[config.mk]
export PLATFORM = asap7
export DESIGN_NAME = sw_conditioner
export DESIGN_NICKNAME = d
export VERILOG_FILES = /design/src/rtl/sw_conditioner.sv
export SDC_FILE = /design/constraint.sdc
export NUM_CORES = 1
export LEC_CHECK = 0
export ABC_CLOCK_PERIOD_IN_PS = 540
export BUFFER_PORTS_ARGS = -buffer_cell BUFx2_ASAP7_75t_R
export CORE_UTILIZATION = 55
export CORNER = WC
export CTS_CLUSTER_SIZE = 12
export DETAILED_ROUTE_END_ITERATION = 8
export GPL_ROUTABILITY_DRIVEN = 0
export GPL_TIMING_DRIVEN = 0
export PLACE_DENSITY = 0.77
export SLEW_MARGIN = 20
export SYNTH_ARGS = -nofsm -noshare
export SYNTH_HDL_FRONTEND = slang
export SYNTH_SLANG_ARGS = --single-unit
[constraint.sdc]
# times in ps, capacitances in fF
create_clock -name clk -period 540 [get_ports clk]
set_clock_uncertainty 10 [all_clocks]
set_input_delay 54 -clock clk [delete_from_list [all_inputs] [get_ports clk]]
set_output_delay 54 -clock clk [all_outputs]
set_load 2 [all_outputs]
[src/rtl/sw_conditioner.sv]
`default_nettype none
// ============================================================================
// Module      : sw_conditioner
// Description : Slide-switch input conditioner for the password verifier.
//               Each raw switch is brought into the clk domain by a two-flop
//               synchronizer and then debounced. A new level is accepted only
//               after it has been stable for DEBOUNCE_CYCLES consecutive
//               cycles. Each accepted 0->1 transition becomes a single-cycle
//               pulse on sw_pulse. Holding a switch therefore reads as one
//               "digit" followed by zeros. sw_level carries the debounced
//               levels for LED display.
//
//               Optional build macro SW_CONDITIONER_RELEASE_EN:
//                 defined   - an 'armed' flag gates every pulse. The first
//                             pulse clears it, and it re-arms only once all
//                             debounced levels are back at zero. Rising
//                             edges accepted while disarmed are dropped.
//                 undefined - every debounced rising edge pulses.
//
// Ports       : clk      in  1      system clock, rising edge
//               rst      in  1      asynchronous active-low reset
//               sw_raw   in  WIDTH  raw asynchronous switch levels
//               sw_pulse out WIDTH  registered one-cycle rising-edge pulses
//               sw_level out WIDTH  registered debounced levels
//
// Parameters  : WIDTH           number of switches
//               DEBOUNCE_CYCLES stable cycles needed to accept a level (>=1)
//               CNT_W           debounce counter width (holds DEBOUNCE_CYCLES-1)
//
// Revision    : 1.0  initial release
// ============================================================================
module sw_conditioner #(
    parameter int WIDTH           = 10,
    parameter int DEBOUNCE_CYCLES = 500000,
    parameter int CNT_W           = 20
) (
    input  logic             clk,
    input  logic             rst,
    input  logic [WIDTH-1:0] sw_raw,
    output logic [WIDTH-1:0] sw_pulse,
    output logic [WIDTH-1:0] sw_level
);

    // Terminal count. Once a differing level has been seen for this many
    // consecutive cycles, the next edge accepts it.
    localparam logic [CNT_W-1:0] C_CNT_MAX = CNT_W'(DEBOUNCE_CYCLES - 1);

    // ------------------------------------------------------------------------
    // Two-flop synchronizer (all bits share the same register pair)
    // ------------------------------------------------------------------------
    logic [WIDTH-1:0] r_s1;
    logic [WIDTH-1:0] r_s2;

    always_ff @(posedge clk or negedge rst) begin
        if (!rst) begin
            r_s1 <= '0;
            r_s2 <= '0;
        end else begin
            r_s1 <= sw_raw;
            r_s2 <= r_s1;
        end
    end

    // ------------------------------------------------------------------------
    // Per-bit debounce. The bits are fully independent. The stable level and
    // the counter live inside each generate iteration so that every register
    // has exactly one driver.
    // ------------------------------------------------------------------------
    logic [WIDTH-1:0] w_stb;     // debounced levels
    logic [WIDTH-1:0] w_rise;    // this edge accepts a 0->1 change

    generate
        for (genvar gi = 0; gi < WIDTH; gi++) begin : g_bit
            logic [CNT_W-1:0] r_cnt;
            logic             r_stb;
            logic             w_diff;
            logic             w_at_max;

            assign w_diff   = r_s2[gi] ^ r_stb;
            assign w_at_max = (r_cnt == C_CNT_MAX);

            always_ff @(posedge clk or negedge rst) begin
                if (!rst) begin
                    r_cnt <= '0;
                    r_stb <= 1'b0;
                end else if (!w_diff) begin
                    // Synchronized level agrees with the stable level. Any
                    // glitch that returned here restarts the count.
                    r_cnt <= '0;
                end else if (w_at_max) begin
                    // Stable long enough. Accept the level and rearm the
                    // counter. The counter never goes past C_CNT_MAX.
                    r_cnt <= '0;
                    r_stb <= r_s2[gi];
                end else begin
                    r_cnt <= r_cnt + 1'b1;
                end
            end

            assign w_stb[gi]  = r_stb;
            // A rising edge is an accept where the new level is 1.
            assign w_rise[gi] = w_diff & w_at_max & r_s2[gi];
        end
    endgenerate

    // ------------------------------------------------------------------------
    // Pulse generation (optionally gated by the release requirement)
    // ------------------------------------------------------------------------
    logic [WIDTH-1:0] w_pulse_next;
    logic [WIDTH-1:0] r_pulse;

`ifdef SW_CONDITIONER_RELEASE_EN
    logic r_armed;

    // Several bits accepted on one edge pass through together while armed.
    // Rejecting multi-bit digits is the verifier's job.
    assign w_pulse_next = w_rise & {WIDTH{r_armed}};

    // The pulse has priority over re-arming. w_stb is the registered level,
    // so re-arming happens on the edge after the levels reach all-zero.
    always_ff @(posedge clk or negedge rst) begin
        if (!rst) begin
            r_armed <= 1'b1;
        end else if (|w_pulse_next) begin
            r_armed <= 1'b0;
        end else if (w_stb == '0) begin
            r_armed <= 1'b1;
        end
    end
`else
    assign w_pulse_next = w_rise;
`endif

    // The pulse registers on the same edge that updates the stable level, so
    // sw_pulse and sw_level rise together.
    always_ff @(posedge clk or negedge rst) begin
        if (!rst) begin
            r_pulse <= '0;
        end else begin
            r_pulse <= w_pulse_next;
        end
    end

    assign sw_pulse = r_pulse;
    assign sw_level = w_stb;

endmodule
`default_nettype wire
==> reports/results.ini <==
[outcome]
outcome = completed

[yosys]
synth_cell_types = 25
syn-mean-instance-area_sq_um = 0.1567
cell_with_the_most_instances_after_synthesis = DFFASRHQNx1_ASAP7_75t_R
netlist.top_cell.by_area = DFFASRHQNx1_ASAP7_75t_R
ys.warnings.count = 1
synthCells = 1057
ys_top_cells_by_area = DFFASRHQNx1_ASAP7_75t_R (55%), AND3x1_ASAP7_75t_R (8.3%), NAND2x1_ASAP7_75t_R (7.0%)
yosys-top-cells-count = DFFASRHQNx1_ASAP7_75t_R (240), AND3x1_ASAP7_75t_R (157), NAND2x1_ASAP7_75t_R (133)
synthDominantCellAreaShare = 0.5494
synth-seq-area-share = 0.5494
synth_seq_cells = 240
async_reset_ff_frac = 1.000
syn_area_sq_um = 165.6
synth_ff_type = DFFASRHQNx1_ASAP7_75t_R

[clock_network]
cts_inserted_buffers = 30
clock_sink_count = 240
cts-htree-levels = 1
cts_tree = done
clock_latency_ps = 150
clkTransAtPathRegs_ps = 25
clock_path_buffers = 3
cts_root_buf = BUFx4_ASAP7_75t_R

[floorplanning]
std_cell_rows = 63
fp.dieArea_sq_um = 374.5
top_level_ports = 32
die_width_um = 19.35
dieHeight_um = 19.35
start_util = 0.5633
placeableCoreArea_sq_um = 293.9

[detailed_routing]
drt_wl_total_um = 2545
drt_iter0_markers = 334
num_vias = 10600
antenna_left = 0
post_drt_wl_per_cell_um = 1.612
first_pass_drt_iterations = 4
drcViolationCount = 0
routed_via_density = 6.710

[final_layout]
ratio_of_cells_with_drive_above_1_in_the_final_layout = 0.2436
postLayoutCellArea_sq_um = 197.3
fill_cells = 1518
area_growth_pct = 19.18
final_core_util = 0.6714
insertedDiodeCount = 0
nNetsFinal = 1445

[power_and_ir_drop]
leakagePower_nw = 1954
p_clk_frac = 0.546
power-per-cell-area_nw_per_um2 = 3371
cellInternalPower_mw = 0.4845
combinationalPowerShare = 0.076
power.switching_mw = 0.1789
seqPwrFrac = 0.378
worst_ir_drop_vdd_uv = 1718
netSwitchingFraction = 0.2688

[critical_path]
crit_arrival_ps = 630
critPathSlowestCell = DFFASRHQNx1_ASAP7_75t_R
setup.worst_path.start_class = flop
timing.critical_path.to_type = flop
critical_path.n_buffers_inverters = 2
worst-endpoint-required_ps = 639
path_delay_family = simple AND/OR/NAND/NOR gates
timing_worst_setup_path_type = flop to flop
cp_max_fo = 10
crit_path_max_incr_delay_ps = 103
crit_chain = OR4x2 -> OR5x1 -> BUFx6f -> OR4x1 -> NAND2x1 -> OA211x2 -> BUFx2

[global_routing]
globalRoute.totalOverflow = 0
global_route.usage.m2 = 0.2010
use_m4 = 0.01633
grt_pass1_wl_um = 4349
grt_pass1_vias = 9837
track_usage = 0.08379
top_usage_layer = M2
global_route.usage.m3 = 0.1764
grt_max_degree = 61

[worst_hold_path]
min-delay-path-class = input pin to flop

[timing]
fmax_mhz = 1883
timing_hold_violations_final = 0
rsz_0062_raised_after_global_routing = true
fin_worst_hold_slack_ps = 22.94
finalCriticalPeriod_ps = 531.0
timing.final.setup_violations = 0
tightest_slew_ps = 116.7
setup_total_negative_slack_ps = 0
timing.final.crit_share = 0.9834
report.final.slew_viol_count = 0
slew_headroom = 0.6352

[placement]
port_buffers = 31
dp_hpwl_um = 1672
post_dp_cell_area_sq_um = 183.8

[job]
drv.max_cap_violation_count = 0

layer usage:
layer,wire (um),part of all wire
M2,971,0.38
M3,1315,0.52
M4,192,0.075
M5,65,0.026
M6,0,0
M7,0,0
what timing repair did:
action	in CTS	in global routing
resized for setup	3	0
setup endpoints to repair	5	4
hold buffers	55	0
cloned	0	0
hold endpoints to repair	148	0
setup buffers	6	9
pin swaps	3	0
path summary, 6_finish.rpt:
| path | startpoint | end | slack, ps | cells past startpoint |
|---|---|---|---|---|
| worst max-delay path | g_bit[0].r_cnt[2] | g_bit[0].r_cnt[14] | 9 | 7 |
| worst min-delay path | sw_raw[9] | r_s1[9] | 23 | 6 |
| worst max register to register | g_bit[0].r_cnt[2] | g_bit[0].r_cnt[14] | 9 | 7 |
| worst min register to register | r_s1[2] | r_s2[2] | 58 | 1 |
| max in group asynchronous | rst | g_bit[3].r_cnt[2] | 276 | 8 |
| min in group asynchronous | rst | g_bit[9].r_cnt[11] | 26 | 6 |
layout make-up:
cell class | count | area (sq um) | area share
tap | 126 | 3.674 | 0.01862
buffer | 43 | 3.426 | 0.01736
tie | 240 | 10.50 | 0.05320
multi-input combinational | 692 | 67.68 | 0.3430
sequential | 240 | 90.98 | 0.4610
inverter | 81 | 3.543 | 0.01795
clock inverter | 1 | 0.3208 | 0.001625
clock buffer | 51 | 8.004 | 0.04056
timing repair buffer | 105 | 9.215 | 0.04669
worst reg2reg max path: stages, from the launching register on:
cell	delay, ps
DFFASRHQNx1_ASAP7_75t_R	103
OR4x2_ASAP7_75t_R	92
OR5x1_ASAP7_75t_R	89
BUFx6f_ASAP7_75t_R	41
OR4x1_ASAP7_75t_R	68
NAND2x1_ASAP7_75t_R	19
OA211x2_ASAP7_75t_R	41
BUFx2_ASAP7_75t_R	26
kinds of logic (layout without fill, tap and decap cells):
logic type      count (synthesis)  count (layout)  synth area share
xor+xnor                       45              45           0.04359
simple gates                  590             590            0.3259
other cells                     1             240         0.0002642
compound gates                 57              57           0.03918
buf+inv                       124             281           0.04165
flops                         240             240            0.5494
flip-flops by register name, indices dropped and copies added (netlist names):
register,cells
g_bit.r_cnt,200
r_s1,10
r_s2,10
sw_pulse,10
g_bit.r_stb,10
power groups by stage:
stage	Clock (mW)	Combinational [mW]	Sequential, mW
5_1_grt	0.382	0.0540	0.252
4_1_cts	0.368	0.0485	0.252
2_1_floorplan	0	0.0278	0.257
6_report	0.363	0.0505	0.251
3_3_place_gp	0	0.0383	0.258
3_5_place_dp	0	0.0422	0.258
cell usage in the layout (no fill, tap or decap), types with 3 or more instances in the layout:
master,count
BUFx2_ASAP7_75t_R,147
OA21x2_ASAP7_75t_R,11
AND5x1_ASAP7_75t_R,10
AND2x2_ASAP7_75t_R,43
BUFx10_ASAP7_75t_R,4
NOR2x1_ASAP7_75t_R,16
BUFx6f_ASAP7_75t_R,4
BUFx24_ASAP7_75t_R,4
INVx1_ASAP7_75t_R,81
BUFx8_ASAP7_75t_R,37
NAND2x1_ASAP7_75t_R,133
BUFx4_ASAP7_75t_R,3
NOR3x1_ASAP7_75t_R,4
OR4x1_ASAP7_75t_R,45
AND3x1_ASAP7_75t_R,157
OR5x1_ASAP7_75t_R,18
XNOR2x2_ASAP7_75t_R,4
XOR2x2_ASAP7_75t_R,41
OA211x2_ASAP7_75t_R,8
DFFASRHQNx1_ASAP7_75t_R,240
OR3x1_ASAP7_75t_R,88
TIEHIx1_ASAP7_75t_R,240
OAI21x1_ASAP7_75t_R,37
AND4x1_ASAP7_75t_R,28
OR2x2_ASAP7_75t_R,44
metrics by stage:
stage / cells / setup WS, ps / total power, mW
finish: 1579 / 8.952 / 0.6653
CTS: 1570 / 2.971 / 0.6682
global route: 1579 / -1.067 / 0.6874
detailed placement: 1457 / -13.23 / 0.3001
global placement: 1453 / -276.7 / 0.2965
floorplan: 1296 / 10.37 / 0.2848
Power figures use the tool's default switching activity.
